$ cat src/rtl/float_to_int.sv
// Pipelined float32 -> int32 converter: unpack/classify, align, round/saturate.
// Define FLOAT_TO_INT_FLAGS_EN to add the {invalid, inexact} flags output.
module float_to_int #(
  parameter logic [31:0] NAN_RESULT = 32'h80000000,
  parameter logic [31:0] POS_SAT    = 32'h7fffffff,
  parameter logic [31:0] NEG_SAT    = 32'h80000000
) (
  input  logic        clk,
  input  logic        reset,
  input  logic        inValid,
  output logic        inReady,
  input  logic [31:0] a,
  input  logic [1:0]  roundMode,
  output logic        outValid,
  input  logic        outReady,
`ifdef FLOAT_TO_INT_FLAGS_EN
  output logic [1:0]  flags,
`endif
  output logic [31:0] result
);

  localparam int STAGES = 3;

  typedef struct packed {
    logic        sign;
    logic [7:0]  exp;
    logic [23:0] mant;
    logic [1:0]  rm;
    logic        is_nan;
    logic        is_inf;
    logic        is_zero;
  } s1_t;

  typedef struct packed {
    logic        sign;
    logic [1:0]  rm;
    logic [31:0] mag;
    logic        guard;
    logic        sticky;
    logic        ovf;
    logic        is_nan;
    logic        is_inf;
    logic        is_zero;
  } s2_t;

  logic              adv;
  logic [STAGES:0]   vld_pipe;
  logic [STAGES:1]   vld_d, vld_q;
  s1_t               s1_d, s1_q;
  s2_t               s2_d, s2_q;
  logic [31:0]       result_d, result_q;

  // Whole pipe moves together; any stall at the output freezes every stage.
  assign vld_pipe = {vld_q, inValid};
  assign outValid = vld_pipe[STAGES];
  assign adv      = !outValid || outReady;
  assign inReady  = adv;
  assign result   = result_q;

  always_comb begin
    vld_d = vld_q;
    if (adv) vld_d = vld_pipe[STAGES-1:0];
  end

  // S1: unpack and classify
  always_comb begin
    s1_d = s1_q;
    if (adv) begin
      s1_d.sign    = a[31];
      s1_d.exp     = a[30:23];
      s1_d.mant    = {|a[30:23], a[22:0]};
      s1_d.rm      = roundMode;
      s1_d.is_nan  = (&a[30:23]) && (|a[22:0]);
      s1_d.is_inf  = (&a[30:23]) && !(|a[22:0]);
      s1_d.is_zero = !(|a[30:0]);
    end
  end

  // S2: align to an integer magnitude plus guard/sticky
  logic [3:0]  lsh;
  logic [7:0]  rsh;
  logic [4:0]  rsh_c;
  logic [49:0] ext;

  always_comb begin
    s2_d  = s2_q;
    lsh   = 4'(s1_q.exp - 8'd150);
    rsh   = 8'd150 - s1_q.exp;
    // Clamping at 26 leaves mag=0, guard=0 and the whole mantissa in sticky.
    rsh_c = (rsh > 8'd26) ? 5'd26 : rsh[4:0];
    ext   = {s1_q.mant, 26'b0} >> rsh_c;
    if (adv) begin
      s2_d.sign    = s1_q.sign;
      s2_d.rm      = s1_q.rm;
      s2_d.is_nan  = s1_q.is_nan;
      s2_d.is_inf  = s1_q.is_inf;
      s2_d.is_zero = s1_q.is_zero;
      s2_d.mag     = '0;
      s2_d.guard   = 1'b0;
      s2_d.sticky  = 1'b0;
      s2_d.ovf     = 1'b0;
      // A shift of exactly 8 still fits in 32 bits, so -2^31 survives unsaturated.
      if (s1_q.exp > 8'd158) begin
        s2_d.ovf = 1'b1;
      end else if (s1_q.exp >= 8'd150) begin
        s2_d.mag = {8'b0, s1_q.mant} << lsh;
      end else begin
        s2_d.mag    = {8'b0, ext[49:26]};
        s2_d.guard  = ext[25];
        s2_d.sticky = |ext[24:0];
      end
    end
  end

  // S3: round, apply sign, saturate
  logic        inexact_c;
  logic        inc_c;
  logic        over_c;
  logic [32:0] magp_c;
  logic [31:0] res_c;

  always_comb begin
    inexact_c = s2_q.guard | s2_q.sticky;
    inc_c     = 1'b0;
    case (s2_q.rm)
      2'b00:   inc_c = s2_q.guard & (s2_q.sticky | s2_q.mag[0]);
      2'b01:   inc_c = 1'b0;
      2'b10:   inc_c = !s2_q.sign & inexact_c;
      default: inc_c = s2_q.sign & inexact_c;
    endcase
    magp_c = {1'b0, s2_q.mag} + 33'(inc_c);
    over_c = s2_q.ovf || (s2_q.sign ? (magp_c > 33'h080000000)
                                    : (magp_c > 33'h07fffffff));
    if (s2_q.is_nan)                    res_c = NAN_RESULT;
    else if (s2_q.is_inf || over_c)     res_c = s2_q.sign ? NEG_SAT : POS_SAT;
    else if (s2_q.is_zero)              res_c = '0;
    else if (s2_q.sign)                 res_c = 32'd0 - magp_c[31:0];
    else                                res_c = magp_c[31:0];
    result_d = adv ? res_c : result_q;
  end

  always_ff @(posedge clk or negedge reset) begin
    if (!reset) begin
      vld_q    <= '0;
      s1_q     <= '0;
      s2_q     <= '0;
      result_q <= '0;
    end else begin
      vld_q    <= vld_d;
      s1_q     <= s1_d;
      s2_q     <= s2_d;
      result_q <= result_d;
    end
  end

`ifdef FLOAT_TO_INT_FLAGS_EN
  logic       invalid_c;
  logic [1:0] flags_d, flags_q;

  always_comb begin
    invalid_c = s2_q.is_nan || s2_q.is_inf || over_c;
    flags_d   = flags_q;
    if (adv) flags_d = {invalid_c, inexact_c && !invalid_c};
  end

  always_ff @(posedge clk or negedge reset) begin
    if (!reset) flags_q <= '0;
    else        flags_q <= flags_d;
  end

  assign flags = flags_q;
`endif

endmodule
$ cat config.mk
export PLATFORM = asap7
export DESIGN_NAME = float_to_int
export DESIGN_NICKNAME = d
export VERILOG_FILES = /design/src/rtl/float_to_int.sv
export SDC_FILE = /design/constraint.sdc
export NUM_CORES = 1
export LEC_CHECK = 0
export BUFFER_PORTS_ARGS = -buffer_cell BUFx4_ASAP7_75t_R
export CAP_MARGIN = 30
export CELL_PAD_IN_SITES_DETAIL_PLACEMENT = 1
export CELL_PAD_IN_SITES_GLOBAL_PLACEMENT = 1
export CORE_MARGIN = 1
export CORE_UTILIZATION = 36
export CORNER = TC
export DETAILED_ROUTE_END_ITERATION = 10
export PLACE_DENSITY = 0.72
export SYNTH_ARGS = -nofsm -noshare
export SYNTH_HDL_FRONTEND = slang
export SYNTH_SLANG_ARGS = --single-unit
$ cat constraint.sdc
# times in ps, capacitances in fF
create_clock -name clk -period 460 [get_ports clk]
set_clock_uncertainty 20 [all_clocks]
set_input_delay 23 -clock clk [delete_from_list [all_inputs] [get_ports clk]]
set_output_delay 23 -clock clk [all_outputs]
set_load 3 [all_outputs]
Yosys cells after proc, flatten, opt, wreduce, memory -nomap -nowiden --
Index checks and enable logic that the tools add are counted.
Word-level totals: output and inout bits 34, word-level logic and storage cells 63, input bits 38, register bits 114
Operators by class: order comparisons 5, reduce and logical (&&, ||, !) cells 15, equal/unequal tests 2, bitwise operators 5, $add $sub $neg 4, shift operators 2, mux-type cells 12
Operator list (number):
- $mux W32 | 6
- $shr A50 B5 Y50 | 1
- $mux W34 | 1
- $add A32 B1 Y33 | 1
- $gt A33 B31 Y1 const B | 1
- $gt A33 B32 Y1 const B | 1
- $shl A24 B4 Y32 | 1
- $sub A1 B32 Y32 const A | 1
- $reduce_or A31 Y1 | 1
- $reduce_or A25 Y1 | 1
- $reduce_or A23 Y1 | 1
- $ge A8 B8 Y1 const B | 1
- $gt A8 B5 Y1 const B | 1
- $gt A8 B8 Y1 const B | 1
- $reduce_and A8 Y1 | 1
- $reduce_or A8 Y1 | 1
- $sub A8 B8 Y8 const A | 1
- $mux W5 | 1
- $logic_not A1 Y1 | 4
- $sub A4 B3 Y4 const B | 1
- $and A1 B1 Y1 | 3
- $logic_or A1 B1 Y1 | 3
- $pmux W1 S3 | 1
- $eq A2 B1 Y1 const B | 1
- 6 further kinds | 9

Depth between registers and ports, before layout --
Gate-level depths: netlist of the first run.
word-level depth 10, mapped depth 14, depth with buffers taken out 10

Least setup slack after synthesis of the first run --
OpenSTA, ideal clock, no wires.
kind register to register, start register s2_q[40] in the netlist's numbering, end register result_q[31] (netlist: result[31]), arrival 453.3 ps, data required time 411.5 ps, setup slack -41.8 ps, stages on the path, launching flop included 15, buffers on the path 4, setup time 28.5 ps, path through DFFASRHQNx1 BUFx6f OR3x1 AO221x1 BUFx3 BUFx6f OR3x1 NOR3x1 OA222x2 AND4x2 AND2x4 AOI21x1 BUFx6f OR3x1 AOI22x1
Between the ends: longest elaborated chain between the ends 10, elaborated cells on any way between the ends 16, classes of those cells add/sub (2); order compare (2); mux (7); bitwise (2); reduce/logical (3)
Ends and longest elaborated chain:
- start: declaration | RTL line 50 | s2_t s2_d, s2_q;
- start signal: assignment | RTL line 146 | s2_q <= '0;
- start signal: assignment | RTL line 151 | s2_q <= s2_d;
- $logic_not A1 Y1 | RTL line 128 | 2'b10: inc_c = !s2_q.sign & inexact_c;
- $and A1 B1 Y1 | RTL line 128
- $pmux W1 S3 | RTL line 125 | case (s2_q.rm)
- $add A32 B1 Y33 | RTL line 131 | magp_c = {1'b0, s2_q.mag} + 33'(inc_c);
- $gt A33 B31 Y1 / $gt A33 B32 Y1 (equally long branches) | RTL line 133, 132
- $mux W1 | RTL line 132 | over_c = s2_q.ovf || (s2_q.sign ? (magp_c > 33'h080000000)
- $logic_or A1 B1 Y1 | RTL line 132
- $logic_or A1 B1 Y1 | RTL line 135 | else if (s2_q.is_inf || over_c) res_c = s2_q.sign ? NEG_SAT : POS_SAT;
- $mux W32 (*) | RTL line 135
- $mux W32 (*) | RTL line 134 | if (s2_q.is_nan) res_c = NAN_RESULT;
- end signal: assignment | RTL line 152 | result_q <= result_d;
- end: declaration | RTL line 51 | logic [31:0] result_d, result_q;
Every way passes the cells marked *; elsewhere a longest branch is shown, timed or not. A chain may end at the register's enable or synchronous reset.

Worst setup path in the final report of the first run --
start register s2_q[39] in the netlist's numbering, end register result_q[0] (netlist: result[0])
Between the ends: longest elaborated chain between the ends 9, elaborated cells on any way between the ends 15, classes of those cells add/sub (2); order compare (2); eq/ne (2); mux (6); reduce/logical (3)
Ends and longest elaborated chain (RTL line):
- $eq A2 B2 Y1, or another cell as far along | 125
- $pmux W1 S3 (*) | 125
- $add A32 B1 Y33 (*) | 131
- $gt A33 B31 Y1 / $gt A33 B32 Y1 (equally long branches) | 133, 132
- $mux W1 | 132
- $logic_or A1 B1 Y1 | 132
- $logic_or A1 B1 Y1 | 135
- $mux W32 (*) | 135
- $mux W32 (*) | 134
Marks and branches as above.

==> results.yml, run 1 <==
power_and_ir_drop:
  power_per_cell_area_nw_per_um2: 12000
  design_power_total_w: 0.00237
  power.internal_w: 0.00142
  power.net_switching_w: 0.000954
  pwr-share-seq_pct: 19.2
  netSwitchingFraction_pct: 40.2
  power.share.clock_pct: 14.3
  static-leakage-power_nw: 165
  power_frac_comb_pct: 66.5
  peakVddDrop_uv: 4070
logic_synthesis:
  yosys_warnings: 1
  synthCells: 1189
  ys_types: 43
  synth.cell_area_um2: 151
  yosysTopAreaCell: "DFFASRHQNx1_ASAP7_75t_R"
  sequential_share_of_the_synthesized_area_pct: 28.7
  ys_ff_latch: 114
  synth_top_cell_area_share_pct: 28.7
  synth_area_per_cell_um2: 0.127
  synth.top_cells.by_area: "DFFASRHQNx1_ASAP7_75t_R (29%), AO21x1_ASAP7_75t_R (9.2%), AND2x2_ASAP7_75t_R (6.2%)"
clocking:
  numCtsBuffers: 17
  cts.htree.levels: 4
  worstSkewPairLatency_ps: 89
  clock-sinks: 114
  cts.reportedPaths.clkPinSlew_ps: 17
  cts_tree: "built"
  cts_root_buf: "BUFx4_ASAP7_75t_R"
  cts-root-to-sink-buffers: 2
detailed_routing:
  routed-wl-m3_mm: 2.50
  route.vias.total: 13600
  detail_route.vias_per_cell: 7.41
  finalWirelength_mm: 4.60
  antenna_violating_nets_post_route: 0
  remaining_drc_errors: 0
  routed-wl-m4_um: 290
  detail_route.wl_per_cell_um: 2.51
  detailed_routing_wirelength_on_m2_mm: 1.71
  detailedRoute.firstPassIterationCount: 4
  first_iter_violations: 391
floorplanning:
  fp.dieArea_um2: 504
  die_height_um: 22.5
  starting_density_of_the_core_pct: 36.4
  fp-row-count: 75
  core_area_um2: 413
  boundaryPins: 72
  die_width_um: 22.5
setup_path:
  timing.critical_path.max_delay_family: "simple AND/OR/NAND/NOR gates"
  critPathArrivalTime_ps: 545
  r2r_slack_ps: -38
  critical-path-max-stage-delay_ps: 71
  worstSetupStartpoint: "s2_q[39]"
  setup.worst_path.end_class: "flip-flop"
  crit_slowest_cell: "DFFASRHQNx1_ASAP7_75t_R"
  path_buf_inv: 2
  crit_end: "result[0]"
  timing.critical_path.cells: "OR3x1, AO221x1, BUFx6f, OR5x1, OR3x1, OR4x1, OA211x2, AND3x1, AOI21x1, BUFx6f, AO21x1, AO22x1"
  kind_of_start_point_of_the_critical_path: "flip-flop"
  r2r-start: "s2_q[39]"
  reg2reg_depth: 12
  cp_num_cells: 12
  criticalPathCategory: "reg2reg"
  cp.required_ps: 507
  worst-path-max-fanout: 22
  worst_r2r_endpoint: "result[0]"
global_route:
  grt_remaining_overflow: 0
  groute.usage.overall_pct: 10.9
  grt_start_max_net_pins: 99
  first_global_vias: 12700
  grt_pass1_wl_mm: 6.99
timing:
  rsz0062_at_grt: "true"
  layout_worst_path_cycle_share_pct: 108
  maxClockFrequency_ghz: 2.01
  number_of_max_slew_violations_in_the_final_report: 0
  max-slew-margin-rel_pct: 50.2
  final_setup_violations: 34
  final.min_clock_period_ps: 498
  final_hold_viol_count: 0
  worst_pin_slew_ps: 159
  post-route-worst-setup-slack_ps: -37.9
placement:
  io_buffers: 71
  post_dp_cell_area_um2: 179
  detailed_place_hpwl_mm: 3.51
  place.gp.congestion: 0.633
outcome:
  failed_checks: "setup timing"
  run_status: "complete, but fails checks"
finish:
  syn2layout_area_growth_pct: 31.3
  layout.cells.most_common: "BUFx3_ASAP7_75t_R"
  insertedDiodeCount: 0
  finalInstanceArea_um2: 198
  final_layout_size_suffix_gt1_share_pct: 49.9
  design.final.nets: 1710
  mostFrequentLayoutCells: "BUFx3_ASAP7_75t_R (188), AO21x1_ASAP7_75t_R (159), BUFx2_ASAP7_75t_R (150)"
job:
  drv.max_cap_violation_count: 0
worst_hold_path:
  worst_hold_path_type: "in2async"
[sequential cells by signal, summed over array words and instances (netlist names)]
name    flops
vld_q       3
result     32
s1_q       38
s2_q       41
[layer usage]
layer  GRT usage [%]  vias to the layer above  share of wire, %
M1                 -                     5160                 -
M2              23.4                     7672                37
M3              24.9                      678                54
M4              2.27                       84               6.3
M5              2.06                        0               2.2
M6                 0                        0                 0
M7                 0                        -                 0
[power groups by stage]
stage                     logic (W)  clock network, W  registers (W)
final                       0.00158          0.000340       0.000455
after detailed placement    0.00151                 0       0.000461
after global placement      0.00149                 0       0.000458
after CTS                   0.00156          0.000342       0.000455
after floorplan             0.00114                 0       0.000455
after global routing        0.00164          0.000352       0.000461
[how the worst min path moves through the flow]
stage / endpoint / cells past startpoint
floorplan: result[0] / 0
global placement: vld_q[3] / 1
detailed placement: vld_q[3] / 1
CTS: vld_q[3] / 6
global route: s2_q[31] / 6
finish: s2_q[31] / 6
[cell usage after synthesis, drive strengths merged]
library cell and count:
AND3 31, NOR2 45, OR2 38, XOR2 13, INV 102, OAI22 11
OA222 1, AND2 108, AO31 4, AND5 6, AO32 27, NOR3 4
OA221 2, XNOR2 39, AO22 34, OR4 14, AND4 14, BUF 84
AO221 32, OA31 4, AOI22 11, AO222 12, OA211 34, OAI21 23
OA22 2, NAND2 67, OR3 32, DFFASRHQN 114, OR5 11, AO211 5
AOI211 3, OA21 78, AO21 160, AOI21 19, TIEHI 1, AOI221 4
[logic make-up (layout without fill, tap and decap cells)]
group,Yosys count,count (layout),share of synthesized area [%]
simple gates,370,370,22.6
compound gates,466,466,35.8
other cells,1,114,0.0291
flops,114,114,28.7
buf+inv,186,569,7.29
xor+xnor,52,52,5.54
[per-stage QoR]
step	worst slack [ps]	utilization, %	cells	TNS, ps	hold WS (ps)
3_5_place_dp	-44.5	43.2	1631	-1121	35.5
3_3_place_gp	-33.5	43.2	1631	-832	34.2
6_report	-37.9	47.8	1835	-984	3.24
5_1_grt	-47.9	47.8	1835	-1379	4.83
4_1_cts	-33.7	47.6	1826	-870	3.12
2_1_floorplan	-41.6	-	1302	-1005	-18.2
[worst register-to-register path: cells and delay by family, from the launching register on]
| family | cells | stage delay (ps) |
|---|---|---|
| compound gates | 5 | 138 |
| buf+inv | 2 | 48 |
| flops | 1 | 71 |
| simple gates | 5 | 201 |
[what timing repair did]
item / CTS / global route
hold endpoints to repair: 104 / 0
setup buffers: 12 / 9
endpoints found under the setup margin: 38 / 38
hold buffers: 151 / 0
pin swaps: 16 / 29
[final cells by class]
cell class,count,area [um2]
clock buffer,20,3.92
clock inverter,12,1.59
fill,2903,216
inverter,102,4.53
multi-input combinational,888,96.7
sequential,114,43.2
tap,150,4.37
tie,114,4.99
timing repair buffer,435,38.4
Power figures use the tool's default switching activity.
==> run 2: changes to the inputs <==
BUFFER_PORTS_ARGS = -buffer_cell BUFx2_ASAP7_75t_R   (was -buffer_cell BUFx4_ASAP7_75t_R)
==> run 2 against run 1 <==
The flow still finishes with violations (setup timing). Via count increased by 0.14%. Worst setup slack got worse by 3.7 ps. Die area unchanged. Register-to-register slack got worse by 4 ps. Clock power about the same. Critical endpoint is now result[2]. Largest cell class unchanged.
==> results.yml, run 2 (same netlist as run 1, synthesis figures left out) <==
detailed_routing:
  route.vias.total: 13600
  antenna_violating_nets_post_route: 0
  first_iter_violations: 324
  detail_route.vias_per_cell: 7.44
  remaining_drc_errors: 0
  detail_route.wl_per_cell_um: 2.51
  detailed_routing_wirelength_on_m2_mm: 1.67
  finalWirelength_mm: 4.59
  routed-wl-m3_mm: 2.45
  routed-wl-m4_um: 303
  detailedRoute.firstPassIterationCount: 5
placement:
  detailed_place_hpwl_mm: 3.43
  io_buffers: 71
  instance_count_after_placement_with_tap_cells_included: 1616
  place.gp.congestion: 0.630
finish:
  largest_register_ff_count: 41
  syn2layout_area_growth_pct: 29.4
  multi_input_combinational_cell_area_um2: 96.8
  insertedDiodeCount: 0
  final_layout_size_suffix_gt1_share_pct: 49.5
  filler_cell_count: 2880
  sequential_cell_area_um2: 43.2
  layout.cells.most_common: "BUFx2_ASAP7_75t_R"
  final_cell_count_no_fill: 1830
  design.final.nets: 1705
  max_flop_register: "s2_q"
  mostFrequentLayoutCells: "BUFx2_ASAP7_75t_R (228), BUFx3_ASAP7_75t_R (178), AO21x1_ASAP7_75t_R (158)"
timing:
  final.min_clock_period_ps: 502
  final_setup_violations: 33
  layout_worst_path_cycle_share_pct: 109
  rsz0062_at_grt: "true"
  worst_pin_slew_ps: 207
  number_of_max_slew_violations_in_the_final_report: 0
  post-route-worst-setup-slack_ps: -41.7
  max-slew-margin-rel_pct: 35.4
  maxClockFrequency_ghz: 1.99
  final_hold_viol_count: 0
clocking:
  worstSkewPairLatency_ps: 88
  cts_root_buf: "BUFx4_ASAP7_75t_R"
  numCtsBuffers: 17
  cts_tree: "built"
  clock-sinks: 114
  cts-root-to-sink-buffers: 2
  cts.reportedPaths.clkPinSlew_ps: 16
  cts.htree.levels: 4
floorplanning:
  starting_density_of_the_core_pct: 36.4
  fp.dieArea_um2: 504
  die_height_um: 22.5
  die_width_um: 22.5
  boundaryPins: 72
  fp-row-count: 75
  core_area_um2: 413
global_route:
  grt_pass1_wl_mm: 7.01
  grt_start_max_net_pins: 99
  grt_remaining_overflow: 0
  first_global_vias: 12800
  groute.usage.overall_pct: 10.9
setup_path:
  crit_slowest_cell: "DFFASRHQNx1_ASAP7_75t_R"
  cpMostUsedCell: "BUFx3_ASAP7_75t_R"
  path_buf_inv: 3
  critPathArrivalTime_ps: 548
  setup.worst_path.end_class: "flip-flop"
  criticalPathCategory: "reg2reg"
  timing.critical_path.max_delay_family: "compound AO/OA/AOI/OAI gates"
  cp.required_ps: 506
  r2r_slack_ps: -42
  critical-path-max-stage-delay_ps: 70
  timing.critical_path.cells: "OR3x1, AO221x1, BUFx6f, OR5x1, BUFx3, OR4x1, OA21x2, OA211x2, AND2x4, AOI21x1, BUFx3, AO21x1, AO22x2"
  worst-path-max-fanout: 6
  kind_of_start_point_of_the_critical_path: "flip-flop"
worst_hold_path:
  worst_hold_path_type: "in2reg"
power_and_ir_drop:
  design_power_total_w: 0.00234
  peakVddDrop_uv: 4210
  netSwitchingFraction_pct: 40.3
  power_frac_comb_pct: 66.0
  power.internal_w: 0.00140
  pwr-share-seq_pct: 19.5
  power.net_switching_w: 0.000941
  static-leakage-power_nw: 161
  power.share.clock_pct: 14.5
  power_per_cell_area_nw_per_um2: 12000
outcome:
  failed_checks: "setup timing"
  run_status: "complete, but fails checks"
job:
  drv.max_cap_violation_count: 0
## run 2: worst register-to-register path: cells and delay by family, from the launching register on
kind,cells,stage delay (ps)
simple gates,4,152
buf+inv,3,79
flops,1,70
compound gates,6,161
## run 2: metal layers
metal,track usage [%],share of wire (%),up-vias
M5,2.97,3.7,2
M6,0,0.044,0
M2,22.9,36,7631
M3,24.6,53,720
M4,2.42,6.6,106
M1,-,-,5154
M7,0,0,-
## run 2: metrics by stage
step | worst slack (ps) | instance area [um2] | hold slack (ps) | util [%] | setup TNS (ps)
final | -41.7 | 195 | 3.78 | 47.1 | -1112
after global routing | -53.8 | 195 | 0.161 | 47.1 | -1502
after CTS | -38.4 | 194 | 0.180 | 47.0 | -1014
after detailed placement | -52.7 | 175 | 19.0 | 42.5 | -1355
after global placement | -44.6 | 175 | 19.0 | 42.5 | -1052
after floorplan | -41.6 | 156 | -18.2 | - | -1005
## run 2: final cells by class
cell class	count	share of cell area (%)
multi-input combinational	890	49.7
sequential	114	22.2
tap	150	2.24
clock inverter	9	0.531
tie	114	2.56
clock buffer	23	2.21
inverter	102	2.32
timing repair buffer	428	18.3
## run 2: final timing paths
kind                            cells after the start          from         end
worst min-delay path                                6  roundMode[0]     s1_q[3]
max in group asynchronous                           7         reset    s1_q[33]
worst min register to register                      1      vld_q[2]    vld_q[3]
min in group asynchronous                           6         reset  result[31]
worst max-delay path                               13      s2_q[39]   result[2]
worst max register to register                     13      s2_q[39]   result[2]
## run 2: power by group through the flow
stage,Clock [W],Combinational [W],Sequential (W)
2_1_floorplan,0,0.00114,0.000455
3_3_place_gp,0,0.00145,0.000460
3_5_place_dp,0,0.00146,0.000462
4_1_cts,0.000341,0.00153,0.000456
5_1_grt,0.000352,0.00161,0.000462
6_report,0.000338,0.00154,0.000456
## run 2: repair_timing
item / CTS / global route
setup buffers: 17 / 7
resized for setup: 7 / 6
cloned: 4 / 1
pin swaps: 21 / 15
hold buffers: 155 / 0
endpoints found under the setup margin: 33 / 39
hold endpoints to repair: 115 / 0
==> run 3: changes to the inputs <==
SKIP_CTS_REPAIR_TIMING = 1   (was unset)
==> run 3 against run 2 <==
The flow still finishes with violations (setup timing). Die area unchanged. Utilization decreased by 0.22 points. Global-route usage decreased by 0.85 points. Count of clock-buffer cells in the layout unchanged. First-iteration DRC count decreased by 2.5%. Non-clock buffer count decreased by 10. Sequential power about the same. Power decreased by 0.84%. Combinational power about the same. Wire length decreased by 1.5%. Critical path type unchanged. Largest cell class unchanged. Highest routed layer unchanged.
==> results.yml, run 3 (same netlist as run 1, synthesis figures left out) <==
setup_path:
  critPathArrivalTime_ps: 551
  worst-path-max-fanout: 22
  worstSetupStartpoint: "s2_q[39]"
  r2r-start: "s2_q[39]"
  kind_of_start_point_of_the_critical_path: "flip-flop"
  setup.worst_path.end_class: "flip-flop"
  cp.required_ps: 506
  criticalPathCategory: "reg2reg"
placement:
  post_dp_cell_area_um2: 175
  detailed_place_hpwl_mm: 3.43
  io_buffers: 71
  dp_slack_ps: -52.7
  place.gp.congestion: 0.630
global_route:
  groute.usage.overall_pct: 10.1
  grt_remaining_overflow: 0
  grt_pass1_wl_mm: 6.47
  grt_start_max_net_pins: 99
  first_global_vias: 11700
detailed_routing:
  antenna_violating_nets_post_route: 0
  route.vias.total: 13400
  detailedRoute.firstPassIterationCount: 4
  remaining_drc_errors: 0
  detail_route.wl_per_cell_um: 2.49
  first_iter_violations: 316
  detail_route.vias_per_cell: 7.38
  finalWirelength_mm: 4.52
finish:
  final_layout_size_suffix_gt1_share_pct: 49.3
  syn2layout_area_growth_pct: 28.8
  largest_register_ff_count: 41
  insertedDiodeCount: 0
  max_flop_register: "s2_q"
  design.final.nets: 1694
  mostFrequentLayoutCells: "BUFx2_ASAP7_75t_R (229), BUFx3_ASAP7_75t_R (167), AO21x1_ASAP7_75t_R (158)"
  final_core_util_pct: 46.9
  layout.cells.most_common: "BUFx2_ASAP7_75t_R"
  finalInstanceArea_um2: 194
floorplanning:
  starting_density_of_the_core_pct: 36.4
  boundaryPins: 72
  fp.dieArea_um2: 504
  die_height_um: 22.5
  die_width_um: 22.5
  core_area_um2: 413
  fp-row-count: 75
clocking:
  worstSkewPairLatency_ps: 88
  clock-sinks: 114
  cts_tree: "built"
  cts.reportedPaths.clkPinSlew_ps: 16
  cts.htree.levels: 4
  numCtsBuffers: 17
  cts_root_buf: "BUFx4_ASAP7_75t_R"
  cts-root-to-sink-buffers: 2
timing:
  final.min_clock_period_ps: 505
  rsz0062_at_grt: "true"
  tns_ps: -1214
  worst_hold_slack_ps: 4.05
  worst_pin_slew_ps: 202
  post-route-worst-setup-slack_ps: -45.0
  layout_worst_path_cycle_share_pct: 110
  number_of_max_slew_violations_in_the_final_report: 0
  final_hold_viol_count: 0
  maxClockFrequency_ghz: 1.98
  final_setup_violations: 33
  max-slew-margin-rel_pct: 36.7
job:
  drv.max_cap_violation_count: 0
outcome:
  run_status: "complete, but fails checks"
  failed_checks: "setup timing"
power_and_ir_drop:
  power_per_cell_area_nw_per_um2: 12000
  peakVddDrop_uv: 4210
  static-leakage-power_nw: 159
worst_hold_path:
  worst_hold_path_type: "in2reg"
  hp-start: "outReady"
run 3: layout make-up:
cell class	count	area [um2]
clock buffer	23	4.30
clock inverter	9	1.04
fill	2866	219
inverter	102	4.52
multi-input combinational	889	96.9
sequential	114	43.2
tap	150	4.37
tie	114	4.99
timing repair buffer	418	34.7
run 3: critical path: stages (launching register included):
cell	delay (ps)
DFFASRHQNx1_ASAP7_75t_R	70
OR3x1_ASAP7_75t_R	39
AO221x1_ASAP7_75t_R	36
BUFx6f_ASAP7_75t_R	22
OR5x1_ASAP7_75t_R	53
BUFx3_ASAP7_75t_R	27
OR4x1_ASAP7_75t_R	42
OA21x2_ASAP7_75t_R	29
OA211x2_ASAP7_75t_R	35
AND2x4_ASAP7_75t_R	21
AOI21x1_ASAP7_75t_R	13
BUFx6f_ASAP7_75t_R	26
AO21x1_ASAP7_75t_R	22
AO22x2_ASAP7_75t_R	22
run 3: per-stage QoR:
step | cells | power (W)
6_report | 1819 | 0.00232
5_1_grt | 1819 | 0.00240
4_1_cts | 1648 | 0.00227
3_5_place_dp | 1616 | 0.00193
3_3_place_gp | 1616 | 0.00191
2_1_floorplan | 1302 | 0.00160
run 3: layer usage:
layer | vias to the layer above | wire length, um | share of wire, % | track usage, %
M4 | 89 | 290 | 6.4 | 2.24
M3 | 649 | 2430 | 54 | 22.2
M7 | - | 0 | 0 | 0
M2 | 7552 | 1660 | 37 | 22.0
M1 | 5129 | - | - | -
M6 | 0 | 1 | 0.022 | 0
M5 | 2 | 146 | 3.2 | 2.23
run 3: final timing paths:
kind	slack, ps	to	cells past startpoint
max	-45	result[10]	13
min	4	s2_q[3]	7
max reg2reg	-45	result[10]	13
min reg2reg	34	vld_q[3]	1
max in group asynchronous	329	s1_q[33]	7
min in group asynchronous	10	result[23]	6
run 3: report_power, final:
part           internal (W)  switching (W)  leakage [nW]
clock network      0.000200       0.000139          7.31
logic              0.000802       0.000720           133
registers          0.000380      0.0000765          18.9
